[src/rtl/instr_fifo_pkg.sv]
// Shared defaults and mode encoding for the instruction-loading FIFO.
package instr_fifo_pkg;
  localparam int WIDTH_DEF = 10;
  localparam int DEPTH_DEF = 8;

  typedef enum logic {
    LOAD = 1'b0,
    RUN  = 1'b1
  } mode_t;
endpackage

[src/rtl/instr_fifo_if.sv]
// Bus between the switch/key front panel, the processor fetch port and instr_fifo.
interface instr_fifo_if #(
  parameter int WIDTH = instr_fifo_pkg::WIDTH_DEF,
  parameter int DEPTH = instr_fifo_pkg::DEPTH_DEF
);
  localparam int CW = $clog2(DEPTH) + 1;

  logic [WIDTH-1:0] DIN;
  logic             WR;
  logic             START;
  logic             RD;
  logic             REPLAY;
  logic [WIDTH-1:0] DOUT;
  logic             DVALID;
  logic             FULL;
  logic             EMPTY;
  logic [CW-1:0]    COUNT;
  logic             MODE;
  logic             OVF;
  logic             UNF;

  modport master (
    output DIN, WR, START, RD, REPLAY,
    input  DOUT, DVALID, FULL, EMPTY, COUNT, MODE, OVF, UNF
  );

  modport slave (
    input  DIN, WR, START, RD, REPLAY,
    output DOUT, DVALID, FULL, EMPTY, COUNT, MODE, OVF, UNF
  );
endinterface

[src/rtl/instr_fifo_edge_det.sv]
// One-bit rising-edge detector: evt is high for the cycle where d=1 and its registered copy is 0.
module edge_det (
  input  logic clk,
  input  logic rst_n,
  input  logic d,
  output logic evt
);
  logic q;

  always_ff @(posedge clk or negedge rst_n) begin
    if (!rst_n) q <= 1'b0;
    else        q <= d;
  end

  assign evt = d & ~q;
endmodule

[src/rtl/instr_fifo.sv]
// Instruction FIFO: loaded from switches in LOAD mode, drained by processor fetches in RUN mode.
// Optional macro INSTR_FIFO_REPLAY_EN adds program rewind on a REPLAY event.
module instr_fifo
  import instr_fifo_pkg::*;
#(
  parameter int WIDTH = WIDTH_DEF,
  parameter int DEPTH = DEPTH_DEF
) (
  input logic          CLK50MHz,
  input logic          RSTb,
  instr_fifo_if.slave  bus
);
  localparam int PW = $clog2(DEPTH);
  localparam int CW = PW + 1;

  logic [WIDTH-1:0] mem [DEPTH];
  logic [PW-1:0]    wr_ptr, rd_ptr, rd_ptr_inc;
  logic [CW-1:0]    count, count_next;
  logic [WIDTH-1:0] dout;
  logic             ovf, unf;
  mode_t            state, state_next;

  logic wr_evt, start_evt, replay_evt;
  logic full, empty, dvalid;
  logic push, pop, ovf_set, unf_set, enter_run, replay;

  edge_det u_wr     (.clk(CLK50MHz), .rst_n(RSTb), .d(bus.WR),     .evt(wr_evt));
  edge_det u_start  (.clk(CLK50MHz), .rst_n(RSTb), .d(bus.START),  .evt(start_evt));
  edge_det u_replay (.clk(CLK50MHz), .rst_n(RSTb), .d(bus.REPLAY), .evt(replay_evt));

`ifdef INSTR_FIFO_REPLAY_EN
  logic [PW-1:0] rd_save;
  logic [CW-1:0] cnt_save;
  assign replay = replay_evt && (state == RUN);
`else
  logic unused_replay;
  assign unused_replay = replay_evt;
  assign replay        = 1'b0;
`endif

  assign full       = (count == CW'(DEPTH));
  assign empty      = (count == '0);
  assign dvalid     = !empty;
  assign rd_ptr_inc = rd_ptr + 1'b1;

  always_comb begin
    push       = wr_evt && (state == LOAD) && !full;
    ovf_set    = wr_evt && (state == LOAD) && full;
    pop        = bus.RD && (state == RUN) && dvalid && !replay;
    unf_set    = bus.RD && ((state == LOAD) || !dvalid);
    count_next = count + CW'(push) - CW'(pop);
  end

  always_ff @(posedge CLK50MHz or negedge RSTb) begin
    if (!RSTb) state <= LOAD;
    else       state <= state_next;
  end

  // The LOAD exit test uses count_next so a push coinciding with START counts.
  always_comb begin
    state_next = state;
    unique case (state)
      LOAD: if (start_evt && (count_next != '0)) state_next = RUN;
      RUN: begin
        if (start_evt) state_next = LOAD;
`ifndef INSTR_FIFO_REPLAY_EN
        else if (pop && (count_next == '0)) state_next = LOAD;
`endif
      end
      default: state_next = LOAD;
    endcase
  end

  always_comb begin
    enter_run  = (state == LOAD) && (state_next == RUN);
    bus.MODE   = (state == RUN);
    bus.DOUT   = dout;
    bus.DVALID = dvalid;
    bus.FULL   = full;
    bus.EMPTY  = empty;
    bus.COUNT  = count;
    bus.OVF    = ovf;
    bus.UNF    = unf;
  end

  always_ff @(posedge CLK50MHz) begin
    if (push) mem[wr_ptr] <= bus.DIN;
  end

  always_ff @(posedge CLK50MHz or negedge RSTb) begin
    if (!RSTb) begin
      wr_ptr <= '0;
      rd_ptr <= '0;
      count  <= '0;
      dout   <= '0;
      ovf    <= 1'b0;
      unf    <= 1'b0;
    end else begin
      if (push) wr_ptr <= wr_ptr + 1'b1;
`ifdef INSTR_FIFO_REPLAY_EN
      if (replay) begin
        rd_ptr <= rd_save;
        count  <= cnt_save;
        dout   <= mem[rd_save];
      end else
`endif
      begin
        count <= count_next;
        if (pop) rd_ptr <= rd_ptr_inc;
        // Head register bypasses storage when the first word lands in an empty queue.
        if (push && empty) dout <= bus.DIN;
        else if (pop)      dout <= mem[rd_ptr_inc];
      end
      if (enter_run) begin
        ovf <= 1'b0;
        unf <= 1'b0;
      end else begin
        if (ovf_set) ovf <= 1'b1;
        if (unf_set) unf <= 1'b1;
      end
    end
  end

`ifdef INSTR_FIFO_REPLAY_EN
  always_ff @(posedge CLK50MHz or negedge RSTb) begin
    if (!RSTb) begin
      rd_save  <= '0;
      cnt_save <= '0;
    end else if (enter_run) begin
      rd_save  <= rd_ptr;
      cnt_save <= count_next;
    end
  end
`endif
endmodule

[src/flat_wrapper.sv]
// flat-port wrapper written by rule: the top's interface ports become plain ports
module instr_fifo_flat import instr_fifo_pkg::*;
#(
  parameter int WIDTH = WIDTH_DEF,
  parameter int DEPTH = DEPTH_DEF
)
  (CLK50MHz, RSTb, bus_DIN, bus_WR, bus_START, bus_RD, bus_REPLAY, bus_DOUT, bus_DVALID, bus_FULL, bus_EMPTY, bus_COUNT, bus_MODE, bus_OVF, bus_UNF);
  instr_fifo_if #(.WIDTH(WIDTH), .DEPTH(DEPTH)) bus_i ();
  input logic CLK50MHz;
  input logic RSTb;
  input wire logic [$bits(bus_i.DIN)-1:0] bus_DIN;
  input wire logic [$bits(bus_i.WR)-1:0] bus_WR;
  input wire logic [$bits(bus_i.START)-1:0] bus_START;
  input wire logic [$bits(bus_i.RD)-1:0] bus_RD;
  input wire logic [$bits(bus_i.REPLAY)-1:0] bus_REPLAY;
  output wire logic [$bits(bus_i.DOUT)-1:0] bus_DOUT;
  output wire logic [$bits(bus_i.DVALID)-1:0] bus_DVALID;
  output wire logic [$bits(bus_i.FULL)-1:0] bus_FULL;
  output wire logic [$bits(bus_i.EMPTY)-1:0] bus_EMPTY;
  output wire logic [$bits(bus_i.COUNT)-1:0] bus_COUNT;
  output wire logic [$bits(bus_i.MODE)-1:0] bus_MODE;
  output wire logic [$bits(bus_i.OVF)-1:0] bus_OVF;
  output wire logic [$bits(bus_i.UNF)-1:0] bus_UNF;
  assign bus_i.DIN = bus_DIN;
  assign bus_i.WR = bus_WR;
  assign bus_i.START = bus_START;
  assign bus_i.RD = bus_RD;
  assign bus_i.REPLAY = bus_REPLAY;
  assign bus_DOUT = bus_i.DOUT;
  assign bus_DVALID = bus_i.DVALID;
  assign bus_FULL = bus_i.FULL;
  assign bus_EMPTY = bus_i.EMPTY;
  assign bus_COUNT = bus_i.COUNT;
  assign bus_MODE = bus_i.MODE;
  assign bus_OVF = bus_i.OVF;
  assign bus_UNF = bus_i.UNF;
  instr_fifo #(.WIDTH(WIDTH), .DEPTH(DEPTH)) u_core (.CLK50MHz(CLK50MHz), .RSTb(RSTb), .bus(bus_i));
endmodule
[config.mk]
export PLATFORM = ihp-sg13g2
export DESIGN_NAME = instr_fifo_flat
export DESIGN_NICKNAME = d
export VERILOG_FILES = /design/src/rtl/instr_fifo_pkg.sv /design/src/rtl/instr_fifo_if.sv /design/src/rtl/instr_fifo_edge_det.sv /design/src/rtl/instr_fifo.sv /design/src/flat_wrapper.sv
export SDC_FILE = /design/constraint.sdc
export NUM_CORES = 1
export LEC_CHECK = 0
export ABC_AREA = 1
export BUFFER_PORTS_ARGS = -buffer_cell sg13g2_buf_4
export CAP_MARGIN = 30
export CELL_PAD_IN_SITES_DETAIL_PLACEMENT = 0
export CELL_PAD_IN_SITES_GLOBAL_PLACEMENT = 1
export CORE_MARGIN = 35
export CORE_UTILIZATION = 50
export DETAILED_ROUTE_END_ITERATION = 10
export PLACE_DENSITY_LB_ADDON = 0.1
export REMOVE_ABC_BUFFERS = 1
export SETUP_SLACK_MARGIN = 0.05
export SLEW_MARGIN = 20
export SYNTH_ARGS = -nofsm -noshare
export SYNTH_HDL_FRONTEND = slang
export SYNTH_SLANG_ARGS = --single-unit
[constraint.sdc]
create_clock -name CLK50MHz -period 1.4 [get_ports CLK50MHz]
set_input_delay 0.07 -clock CLK50MHz [delete_from_list [all_inputs] [get_ports CLK50MHz]]
set_output_delay 0.07 -clock CLK50MHz [all_outputs]
set_load 0.02 [all_outputs]
# Yosys cells after proc, flatten, opt, wreduce, memory -nomap -nowiden
# Memories as Yosys holds them, arrays and structs flattened.
# Cells that the tools add are included.
classes:
  addsub: 4
  bitwise: 5
  muxes: 12
  shifts: 0
  reduce_logical: 19
  order_cmp: 0
  n_mul: 0
  n_div: 0
  eq_ne: 1
ops:
  columns: ["operator", "n"]
  rows:
  - ["10-bit 2-to-1 mux", 2]
  - ["1-bit logical AND", 10]
  - ["1-bit 2-to-1 mux", 9]
  - ["4-bit zero test", 2]
  - ["3-bit by 1-bit adder with 3-bit output, second input constant", 2]
  - ["2-bit nonzero test", 3]
  - ["4-bit by 1-bit adder with 4-bit output", 1]
  - ["4-bit == test, second input constant", 1]
  - ["4-bit nonzero test", 1]
  - ["4-bit by 1-bit subtractor with 4-bit output", 1]
  - ["1-bit inverter", 3]
  - ["1-bit AND", 2]
  - ["1-bit zero test", 2]
  - ["1-bit case mux with 2 select lines", 1]
  - ["1-bit logical OR", 1]
totals:
  register_bits: 25
  latch_bits: 0
  mem_bits_rw: 80
  output_inout_bits: 20
  rom_bits: 0
  input_bits: 16
  memories: 1
  elab_cells: 51
mem_list:
  columns: ["name", "depth", "word_bits", "read_ports", "rd_ports_with_merged_regs", "wr", "line", "rtl"]
  rows:
  - ["u_core.mem", 8, 10, 1, 0, 1, "instr_fifo.sv:16", "logic [WIDTH-1:0] mem [DEPTH];"]

# Longest topological paths before layout
# Gate-level depths: netlist of run 1.
depth:
  word_depth: 13
  ltp_mapped: 17
  depth_no_buf: 15

# Hierarchy
# From an unflattened synthesis of run 1, not the netlist that was laid out.
unflattened:
  cells_unflattened: 502
  area_unflattened_um2: 8529.9
modules_own_cells:
  columns: ["module", "seq_area_each_um2", "area_each_um2", "instances", "cells_per_inst"]
  rows:
  - ["instr_fifo", 5045.8, 8395.6, 1, 496]
  - ["edge_det", 49.0, 67.1, 2, 3]

# Worst setup path after synthesis of run 1
# OpenSTA, ideal clock, no wires.
synth_timing:
  path_kind: "flip-flop to flip-flop"
  from: "register u_core.count[3], in the netlist u_core.bus.COUNT[3]"
  to: "register u_core.ovf, in the netlist u_core.bus.OVF"
  n_path_buf: 1
  period_less_slack_ns: 1.383
  stages_incl_launch_ff: 13
  arrival_time_ns: 1.264
  slack_ns: 0.017
  required_time_ns: 1.281
  setup_time_ns: 0.119
  path_cell_list: "dfrbpq_1 -> inv_8 -> nand3_1 -> buf_4 -> nand4_1 -> xnor2_1 -> nand2_2 -> a21oi_1 -> nor2b_2 -> nand2_2 -> nand2_2 -> inv_2 -> nor2_2"
synth_via:
  word_cells_on_any_way: 20
  cone_classes: "add/sub (2); eq/ne (1); mux (5); reduce/logical (12)"
synth_lines:
  columns: ["item", "line", "rtl"]
  rows:
  - ["from (decl)", "instr_fifo.sv:18", "logic [CW-1:0] count, count_next;"]
  - ["from (signal assigned)", "instr_fifo.sv:108", "count <= count_next;"]
  - ["4-bit zero test *", "instr_fifo.sv:42", "assign empty = (count == '0);"]
  - ["1-bit zero test *", "instr_fifo.sv:43", "assign dvalid = !empty;"]
  - ["net bus_DVALID", "flat_wrapper.sv:17", "output wire logic [$bits(bus_i.DVALID)-1:0] bus_DVALID;"]
  - ["1-bit logical AND *", "instr_fifo.sv:49", "pop = bus.RD && (state == RUN) && dvalid && !replay;"]
  - ["4-bit by 1-bit subtractor with 4-bit output", "instr_fifo.sv:51", "count_next = count + CW'(push) - CW'(pop);"]
  - ["4-bit zero test", "instr_fifo.sv:67", "else if (pop && (count_next == '0)) state_next = LOAD;"]
  - ["1-bit logical AND", "instr_fifo.sv:67", null]
  - ["1-bit 2-to-1 mux", "instr_fifo.sv:67", null]
  - ["1-bit 2-to-1 mux", "instr_fifo.sv:65", "if (start_evt) state_next = LOAD;"]
  - ["1-bit case mux with 2 select lines *", "instr_fifo.sv:62", "unique case (state)"]
  - ["1-bit logical AND *", "instr_fifo.sv:75", "enter_run = (state == LOAD) && (state_next == RUN);"]
  - ["1-bit 2-to-1 mux or 2-bit nonzero test (tied branches)", null, null]
  - ["to (signal assigned)", "instr_fifo.sv:96", "ovf <= 1'b0;"]
  - ["to (signal assigned)", "instr_fifo.sv:115", "ovf <= 1'b0;"]
  - ["to (signal assigned)", "instr_fifo.sv:118", "if (ovf_set) ovf <= 1'b1;"]
  - ["to (decl)", "instr_fifo.sv:20", "logic ovf, unf;"]
# Mark *: on every way through the listed nets, which the timed path passes. The rest lies on a longest branch.
# A chain may end at the register's enable or synchronous reset.

# Worst setup path in the final report of run 1
layout_timing:
  from: "register u_core.count[1], in the netlist u_core.bus.COUNT[1]"
  to: "register u_core.ovf, in the netlist u_core.bus.OVF"
layout_via:
  elab_chain_len: 12
  word_cells_on_any_way: 20
  cone_classes: "add/sub (2); eq/ne (1); mux (5); reduce/logical (12)"
layout_rtl:
  columns: ["item", "line", "rtl"]
  rows:
  - ["4-bit == test", "instr_fifo.sv:41", "assign full = (count == CW'(DEPTH));"]
  - ["1-bit zero test", "instr_fifo.sv:47", "push = wr_evt && (state == LOAD) && !full;"]
  - ["1-bit logical AND", "instr_fifo.sv:47", null]
  - ["4-bit by 1-bit adder with 4-bit output", "instr_fifo.sv:51", null]
  - ["4-bit by 1-bit subtractor with 4-bit output", "instr_fifo.sv:51", null]
  - ["4-bit zero test", "instr_fifo.sv:67", null]
  - ["1-bit logical AND", "instr_fifo.sv:67", null]
  - ["1-bit 2-to-1 mux", "instr_fifo.sv:67", null]
  - ["1-bit 2-to-1 mux", "instr_fifo.sv:65", null]
  - ["1-bit case mux with 2 select lines", "instr_fifo.sv:62", null]
  - ["1-bit logical AND", "instr_fifo.sv:75", null]
  - ["1-bit 2-to-1 mux or 2-bit nonzero test (tied branches)", null, null]
# Parallel ways exist; a longest one is shown, timed or not.

==> impl_metrics.json, run 1 <==
{
  "detail_route.wl_per_cell_um": 28.0,
  "layout-drive-gt1-share_pct": 18.1,
  "end_kind": "register",
  "grt-ovfl-total": 0,
  "synth.top_cell.area_share_pct": 59.7,
  "holdCritPathClass": "in2reg",
  "cts.sinks": 105,
  "worstPathCellList": "nor2_2 > nand3_1 > nand4_1 > buf_1 > xnor2_1 > nand2_2 > a21oi_2 > nor2b_2 > nand2_2 > nand2_2 > inv_2 > nor2_2",
  "synth_area_per_cell_um2": 21.2,
  "p_clk_share_pct": 14.8,
  "crit_start": "u_core.bus.COUNT[1]$_DFF_PN0_",
  "synth_cells": 407,
  "cp.arrival_ps": 1550,
  "critPathTopFamily": "simple AND/OR/NAND/NOR gates",
  "crit_buf_inv": 2,
  "rows": 33,
  "leakagePower_nw": 423,
  "finalCritPeriodShare_pct": 95.2,
  "ys_top_cells_by_area": "dfrbpq_1 60%, mux2_1 17%, a22oi_1 6.3%",
  "track_usage_pct": 5.56,
  "synth.distinct_cells": 27,
  "mostFrequentLayoutCells": "103 x dfrbpq_1, 80 x mux2_1, 80 x tiehi",
  "fin_setup_tns_ps": 0,
  "numPortBuffers": 34,
  "switchingPower_mw": 2.70,
  "yosys_warnings": 1,
  "drv_slew": 0,
  "r2r-start": "u_core.bus.COUNT[1]$_DFF_PN0_",
  "hold_depth": 1,
  "dp_hpwl_um": 12000,
  "drc": 0,
  "final_common_cell": "dfrbpq_1",
  "rsz0062_at_grt": "yes",
  "swShare_pct": 24.8,
  "fin_crit_ps": 1330,
  "hp-start": "bus_START",
  "drt_wl_total_um": 16400,
  "seq_area_frac_synth_pct": 59.7,
  "reg2reg_depth": 12,
  "antenna_found_initial": 0,
  "cap_violations": 0,
  "ant_nets": 0,
  "violations": "negative hold slack, max-fanout violations",
  "netlist_area_um2": 8610,
  "grt_pass1_vias": 3701,
  "h-tree-depth": 4,
  "area_delta_synth_final_pct": 24.8,
  "die_h_um": 201,
  "gp_congestion": 0.497,
  "slowest_delay_ps": 180,
  "fp.dieW_um": 201,
  "synth.ff_latch_count": 105,
  "via_count": 3425,
  "nNetsFinal": 598,
  "cts_root_buf": "buf_4",
  "hold_viol_final": 2,
  "status": "complete, but fails checks",
  "fmax_mhz": 750,
  "crit_path_frequent_cell": "nand2_2",
  "die_area_um2": 40500,
  "grt_pass1_wl_um": 25200,
  "antenna_cells": 0,
  "clk_latency_ps": 340,
  "power.internal_mw": 8.18,
  "slew_headroom_pct": 89.9,
  "fanout_violations": 1,
  "initial_core_util_pct": 52.7,
  "cts_max_path_buffers": 2,
  "power_mw": 10.9,
  "yosys.area.top_type": "dfrbpq_1",
  "critPathSlowestCell": "dfrbpq_1",
  "powerDensity_nw_per_um2": 1010,
  "numCtsBuffers": 17,
  "drt_first_pass_iters": 4,
  "p_seq_share_pct": 58.6,
  "drt_iter0_drc": 120,
  "n_tap_cell": 0,
  "vias_per_cell": 5.83,
  "cts_tree": "built",
  "crit_type": "reg2reg",
  "ir_drop_uv": 7110,
  "path_clk_slew_ps": 40,
  "critical_path_required_ps": 1620,
  "cp.depth": 12,
  "whs_ps": -171,
  "tightest_slew_ps": 253,
  "p_comb_share_pct": 26.6,
  "crit_path_max_fanout": 4,
  "cts_hold_buf": 14,
  "grt_max_degree": 17,
  "io_pins": 36,
  "setup_viol": 0,
  "worst_clock_skew_ps": 5.25,
  "coreArea_um2": 16300,
  "start_kind": "register"
}
## state kept, by name (all words and copies together) (netlist names)
signal / cells
u_core.mem: 80
u_core.bus.DOUT: 10
u_core.bus.COUNT: 4
u_core.rd_ptr: 3
u_core.wr_ptr: 3
u_core.bus.MODE: 1
u_core.bus.OVF: 1
u_core.bus.UNF: 1
u_core.u_start.q: 1
u_core.u_wr.q: 1
## power groups by stage
stage / Sequential (mW) / Clock [mW] / Combinational, mW
floorplan: 6.38 / 0 / 1.65
global placement: 6.37 / 0 / 2.71
detailed placement: 6.41 / 0 / 2.75
CTS: 6.36 / 1.63 / 2.81
global route: 6.48 / 1.73 / 3.20
finish: 6.38 / 1.60 / 2.89
## cell families (layout without fill, tap and decap cells)
logic type	after synthesis	after routing	share of synthesized area, %
DFF	105	105	59.7
and+or+nand+nor	103	103	10.5
muxes	80	80	16.9
xor gates and xnor gates	7	7	1.18
AOI/OAI and AO/OA	57	57	7.04
buffers and inverters	54	155	4.63
other	1	80	0.0843
## stage by stage
step                      util, %  hold WS [ps]  worst slack (ps)  cells  cell area, um^2
after detailed placement     60.3           167             -13.0    543             9860
after floorplan                 -           102              -213    452             8920
after global placement       60.3           166              50.9    543             9860
after global routing         65.8          -203             -77.7    587            10700
after CTS                    64.5          -193              31.3    582            10500
final                        65.8          -171              67.4    587            10700
## cell usage after synthesis, drive strengths merged
cell type    n
a22oi       50
nand4        2
o21ai        3
and3         1
mux2        80
dfrbpq     105
nor3         7
and2         1
buf         34
nand3       38
nand2       37
nand2b       1
nor2b        4
inv         20
a21oi        4
nor2        12
xnor2        7
tiehi        1
## area by class of cell
type,instances,area [um^2]
clock inverter,7,38.1
sequential,105,5150
clock buffer,17,392
timing repair buffer,111,1330
tie,80,581
inverter,20,131
multi-input combinational,247,3130
fill,773,5600
## metal layers
layer | share of wire, % | global-route usage (%) | vias up | wire length (um)
Metal1 | - | - | 1794 | -
Metal4 | 1.6 | 0 | 0 | 258
Metal5 | 0 | 0 | - | 0
Metal3 | 45 | 9.39 | 67 | 7370
Metal2 | 54 | 13.2 | 1564 | 8810
## repair_timing
action | in CTS | in global routing
pin swaps | 1 | 7
hold endpoints to repair | 28 | 2
gates resized for setup | 4 | 33
setup endpoints to repair | 19 | 94
setup buffers | 1 | 5
## worst register-to-register path, stage delays in order (launching register included)
cell and delay, ps:
dfrbpq_1 180, nor2_2 90, nand3_1 160, nand4_1 80
buf_1 80, xnor2_1 120, nand2_2 120, a21oi_2 70
nor2b_2 130, nand2_2 60, nand2_2 40, inv_2 40
nor2_2 40
## final timing paths
check | to | slack, ps
max in group asynchronous | u_core.wr_ptr[2]$_DFFE_PN0P_ | 660
hold reg to reg | u_core.bus.UNF$_DFFE_PN0P_ | 310
setup / recovery | u_core.bus.OVF$_DFFE_PN0P_ | 70
setup reg to reg | u_core.bus.OVF$_DFFE_PN0P_ | 70
min in group asynchronous | u_core.bus.COUNT[2]$_DFF_PN0_ | 310
hold / removal | u_core.u_start.q$_DFF_PN0_ | -170
(Power assumes the default switching activity.)
==> inputs of run 2 (changes only) <==
- CORE_UTILIZATION: 50 -> 37
- TNS_END_PERCENT: unset -> 10
- clock period: 1.4 -> 1.7 ns (I/O delays scaled with it)
==> run 2 against run 1 <==
  * The flow finishes with violations (max-fanout violations)
  * Clock power rose by 35%
  * Clock skew rose by 8.8 ps
  * Critical path depth fell by 2
  * Wire length rose by 5.4%
  * Die area rose by 22%
  * Via count fell by 3.7%
  * Combinational power fell by 22%
  * Global-route usage fell by 0.68 points
  * Utilization fell by 17 points
  * Sequential power fell by 18%
  * Hold slack improved by 430 ps
==> impl_metrics.json, run 2 (synthesis gave the netlist of run 1 again) <==
{
  "hold_depth": 2,
  "status": "complete, but fails checks",
  "vias_per_cell": 5.75,
  "ant_nets": 0,
  "grt_pass1_wl_um": 26300,
  "gp_congestion": 0.479,
  "coreArea_um2": 22400,
  "r2r_slack_ps": 180,
  "antenna_cells": 0,
  "fin_crit_ps": 1530,
  "slew_headroom_pct": 84.2,
  "critical_path_required_ps": 1880,
  "die_area_um2": 49500,
  "drv_slew": 0,
  "io_pins": 36,
  "mostFrequentLayoutCells": "105 x dfrbpq_1, 80 x mux2_1, 80 x tiehi",
  "wl_metal2_um": 9010,
  "crit_type": "in2reg",
  "hp-start": "bus_START",
  "antenna_found_initial": 0,
  "area_delta_synth_final_pct": 25.7,
  "worstPathCellList": "dlygate4sd3_1 > buf_4 > inv_1 > nor3_2 > nand2_1 > inv_1 > nand2b_1 > nor3_1 > buf_1 > mux2_1",
  "via_count": 3298,
  "die_h_um": 223,
  "crit_path_max_fanout": 6,
  "path_clk_slew_ps": 30,
  "finalCritPeriodShare_pct": 89.7,
  "post-cts-setup-buffers": 0,
  "cts_max_path_buffers": 2,
  "ir_drop_uv": 7320,
  "cp.depth": 10,
  "final_common_cell": "dfrbpq_1",
  "crit_buf_inv": 5,
  "cts_root_buf": "buf_8",
  "h-tree-depth": 4,
  "start_kind": "primary input",
  "critPathTopFamily": "buffers and inverters",
  "fp.dieW_um": 223,
  "worst_clock_skew_ps": 14.0,
  "r2r-start": "u_core.bus.MODE$_DFF_PN0_",
  "route.metal4.wl_um": 230,
  "fanout_violations": 1,
  "cts_tree": "built",
  "holdCritPathClass": "in2reg",
  "layout-drive-gt1-share_pct": 14.1,
  "nNetsFinal": 585,
  "cts.sinks": 105,
  "drt_wl_total_um": 17300,
  "dp_hpwl_um": 12800,
  "crit_path_frequent_cell": "inv_1",
  "fin_setup_tns_ps": 0,
  "tightest_slew_ps": 396,
  "cap_violations": 0,
  "dr_wl_metal3_um": 8090,
  "rows": 39,
  "initial_core_util_pct": 38.4,
  "placed_cell_area_um2": 9810,
  "grt_pass1_vias": 3711,
  "setup_viol": 0,
  "slowest_delay_ps": 350,
  "end_kind": "register",
  "drc": 0,
  "reg2reg_depth": 7,
  "hold_viol_final": 0,
  "detail_route.wl_per_cell_um": 30.2,
  "reg2reg_to": "u_core.mem[2][9]$_DFFE_PP_",
  "grt-ovfl-total": 0,
  "regMostFlops": "u_core.mem",
  "min_to": "u_core.u_start.q$_DFF_PN0_",
  "fin_area_um2": 10800,
  "powerDensity_nw_per_um2": 893,
  "cp.arrival_ps": 1700,
  "track_usage_pct": 4.88,
  "numCtsBuffers": 17,
  "routed.top_layer": "Metal4",
  "numPortBuffers": 34,
  "fillers": 1282,
  "drt_iter0_drc": 110,
  "fmax_mhz": 655,
  "leakagePower_nw": 791,
  "rsz0062_at_grt": "yes",
  "n_tap_cell": 0,
  "violations": "max-fanout violations",
  "clk_latency_ps": 310,
  "grt_max_degree": 17,
  "critPathSlowestCell": "dlygate4sd3_1",
  "drt_first_pass_iters": 4,
  "largest_reg_flops": 80
}
-- run 2: changes by cell type in the layout (fill, tap and decap cells not counted), moves of 3 or more --
cell     delta
buf_16     +16
buf_4       -7
buf_8      -19
nand2_1     +3
nand2_2     -3
nor3_1      +6
nor3_2      -6
-- run 2: layer usage --
layer   up-vias  global-route usage [%]
Metal5        -                       0
Metal4        0                       0
Metal3       18                    8.58
Metal2     1501                    11.2
Metal1     1779                       -
-- run 2: where the power goes --
group          internal [mW]  switching [mW]
Clock                   1.42           0.735
Combinational           1.11            1.15
Sequential              4.83           0.419
Total                   7.37            2.30
-- run 2: through the flow --
stage,utilization (%),instances,power [mW],hold slack (ps),worst slack [ps]
after global routing,48.3,574,10.1,246,8.16
after CTS,48.3,574,9.77,238,141
final,48.3,574,9.67,262,174
after detailed placement,43.7,536,7.57,184,145
after global placement,43.7,536,7.53,181,139
after floorplan,-,452,6.61,117,87.4
-- run 2: what timing repair did --
item                       4_1_cts  5_1_grt
setup endpoints to repair        0       17
hold buffers                    14        0
hold endpoints to repair        32        0
gates resized for setup          0        1
-- run 2: area by class of cell --
class / count / area [um^2] / area share (%)
multi-input cells: 247 / 3060 / 28.3
clock buffers: 17 / 749 / 6.92
tie cells: 80 / 581 / 5.36
repair buffers: 98 / 1120 / 10.4
inverters: 20 / 129 / 1.19
clock inverters: 7 / 38.1 / 0.352
flip-flops and latches: 105 / 5140 / 47.5
-- run 2: worst max path at each step --
stage                             startpoint                          to  slack [ps]
2_1_floorplan      u_core.bus.MODE$_DFF_PN0_  u_core.mem[0][0]$_DFFE_PP_          90
3_3_place_gp       u_core.bus.MODE$_DFF_PN0_  u_core.mem[4][9]$_DFFE_PP_         140
3_5_place_dp       u_core.bus.MODE$_DFF_PN0_  u_core.mem[4][9]$_DFFE_PP_         150
4_1_cts            u_core.bus.MODE$_DFF_PN0_  u_core.mem[4][9]$_DFFE_PP_         140
5_1_grt        u_core.bus.COUNT[1]$_DFF_PN0_   u_core.bus.MODE$_DFF_PN0_           8
6_report                              bus_WR  u_core.mem[2][9]$_DFFE_PP_         170
-- run 2: worst register-to-register path, stage delays in order, from the launching register on --
cell and delay [ps]:
dfrbpq_1 220, nor3_2 170, nand2_1 110, inv_1 110, nand2b_1 150, nor3_1 150
buf_1 280, mux2_1 220
==> inputs of run 3 (changes only) <==
- CORE_UTILIZATION: 37 -> 47
- clock period: 1.7 -> 1.75 ns (I/O delays scaled with it)
==> run 3 against run 2 <==
  * The flow still finishes with violations (max-fanout violations)
  * Combinational power shrank 5%
  * Die area shrank 15%
  * Register-to-register slack gained 110 ps
  * Sequential cell count is the same
  * Critical path depth shrank 3
  * Final cell count grew 0.35%
==> impl_metrics.json, run 3 (synthesis gave the netlist of run 1 again) <==
{
  "numCtsBuffers": 17,
  "grt_pass1_vias": 3576,
  "fin_area_um2": 10500,
  "dp_hpwl_um": 11700,
  "slew_headroom_pct": 81.9,
  "io_pins": 36,
  "n_tap_cell": 0,
  "fin_crit_ps": 1460,
  "critical_path_required_ps": 1970,
  "cts_tree": "built",
  "fp.dieW_um": 205,
  "path_clk_slew_ps": 40,
  "rsz0062_at_grt": "no",
  "antenna_cells": 0,
  "drt_wl_total_um": 15500,
  "h-tree-depth": 4,
  "numPortBuffers": 34,
  "area_delta_synth_final_pct": 21.6,
  "tightest_slew_ps": 455,
  "drt_iter0_drc": 92,
  "track_usage_pct": 5.08,
  "cp.arrival_ps": 1680,
  "fmax_mhz": 684,
  "detail_route.wl_per_cell_um": 26.9,
  "wl_metal2_um": 8020,
  "setup_viol": 0,
  "fillers": 913,
  "min_to": "u_core.u_wr.q$_DFF_PN0_",
  "reg2reg_depth": 7,
  "leakagePower_nw": 525,
  "fin_setup_tns_ps": 0,
  "finalCritPeriodShare_pct": 83.5,
  "cap_violations": 0,
  "gp_congestion": 0.485,
  "cts.sinks": 105,
  "hold_depth": 2,
  "r2r-start": "u_core.bus.MODE$_DFF_PN0_",
  "placed_cell_area_um2": 9810,
  "reg2reg_to": "u_core.mem[0][9]$_DFFE_PP_",
  "route.metal4.wl_um": 189,
  "mostFrequentLayoutCells": "105 x dfrbpq_1, 80 x mux2_1, 80 x tiehi",
  "cts_root_buf": "buf_4",
  "ant_nets": 0,
  "hp-start": "bus_WR",
  "start_kind": "register",
  "initial_core_util_pct": 48.3,
  "drc": 0,
  "die_area_um2": 42200,
  "cts.repair.resized": 0,
  "grt_max_degree": 17,
  "whs_ps": 222,
  "power_mw": 8.52,
  "vias_per_cell": 5.65,
  "worst_clock_skew_ps": 7.49,
  "cts_max_path_buffers": 2,
  "powerDensity_nw_per_um2": 813,
  "status": "complete, but fails checks",
  "regMostFlops": "u_core.mem",
  "r2r_slack_ps": 290,
  "ir_drop_uv": 21000,
  "holdCritPathClass": "in2reg",
  "fanout_violations": 1,
  "drt_first_pass_iters": 4,
  "largest_reg_flops": 80,
  "crit_type": "reg2reg",
  "dr_wl_metal3_um": 7300,
  "hold_viol_final": 0,
  "final_common_cell": "dfrbpq_1",
  "crit_path_max_fanout": 7,
  "rows": 35,
  "utilization_pct": 58.7,
  "layout-drive-gt1-share_pct": 13.0,
  "placed_cells": 537,
  "antenna_found_initial": 0,
  "drv_slew": 0,
  "grt_pass1_wl_um": 24100,
  "end_kind": "register",
  "instances_no_fill": 576,
  "post-place-ws_ps": 178,
  "coreArea_um2": 17800,
  "die_h_um": 205,
  "via_count": 3256,
  "postLayoutSetupSlackWorst_ps": 289,
  "grt-ovfl-total": 0,
  "nNetsFinal": 587,
  "violations": "max-fanout violations",
  "clk_latency_ps": 340
}
[run 3: cell count changes in the layout (fill, tap and decap cells not counted)]
cell | previous run | this run
buf_1 | 36 | 44
buf_16 | 16 | 0
buf_2 | 13 | 7
buf_4 | 34 | 35
buf_8 | 2 | 17
[run 3: cell type report]
class	instances	area (um^2)	area share (%)
inverters	20	129	1.23
flip-flops and latches	105	5140	49.1
multi-input cells	247	3060	29.3
repair buffers	100	1130	10.8
tie cells	80	581	5.54
clock buffers	17	392	3.74
clock inverters	7	38.1	0.364
[run 3: worst max-delay path by stage]
stage | startpoint | to | cells after the start
after floorplan | u_core.bus.MODE$_DFF_PN0_ | u_core.mem[0][0]$_DFFE_PP_ | 6
after global placement | u_core.bus.COUNT[1]$_DFF_PN0_ | u_core.bus.DOUT[6]$_DFFE_PN0P_ | 8
after detailed placement | u_core.bus.COUNT[1]$_DFF_PN0_ | u_core.bus.DOUT[7]$_DFFE_PN0P_ | 8
after CTS | u_core.bus.COUNT[1]$_DFF_PN0_ | u_core.bus.DOUT[7]$_DFFE_PN0P_ | 8
after global routing | u_core.bus.COUNT[1]$_DFF_PN0_ | u_core.bus.MODE$_DFF_PN0_ | 11
final | u_core.bus.MODE$_DFF_PN0_ | u_core.mem[0][9]$_DFFE_PP_ | 7
[run 3: per-layer routing]
metal / up-vias / GRT usage, % / share of wire [%]
Metal5: - / 0 / 0
Metal4: 0 / 0 / 1.2
Metal3: 34 / 8.84 / 47
Metal2: 1451 / 11.8 / 52
Metal1: 1771 / - / -
[run 3: power by group]
group / switching [mW] / internal [mW] / total [mW]
clock network: 0.569 / 0.702 / 1.27
registers: 0.416 / 4.69 / 5.11
logic: 1.07 / 1.07 / 2.14
[run 3: critical path, stage by stage, from the launching register on]
cell and delay, ps:
dfrbpq_1 240, nor3_2 150, nand2_1 80, inv_1 90, nand2b_1 130, nor3_1 180
buf_1 260, mux2_1 210
[run 3: timing repair]
item / CTS / global route
endpoints found under the hold margin: 27 / 0
setup endpoints to repair: 0 / 10
hold buffers: 14 / 0
setup buffers: 0 / 1
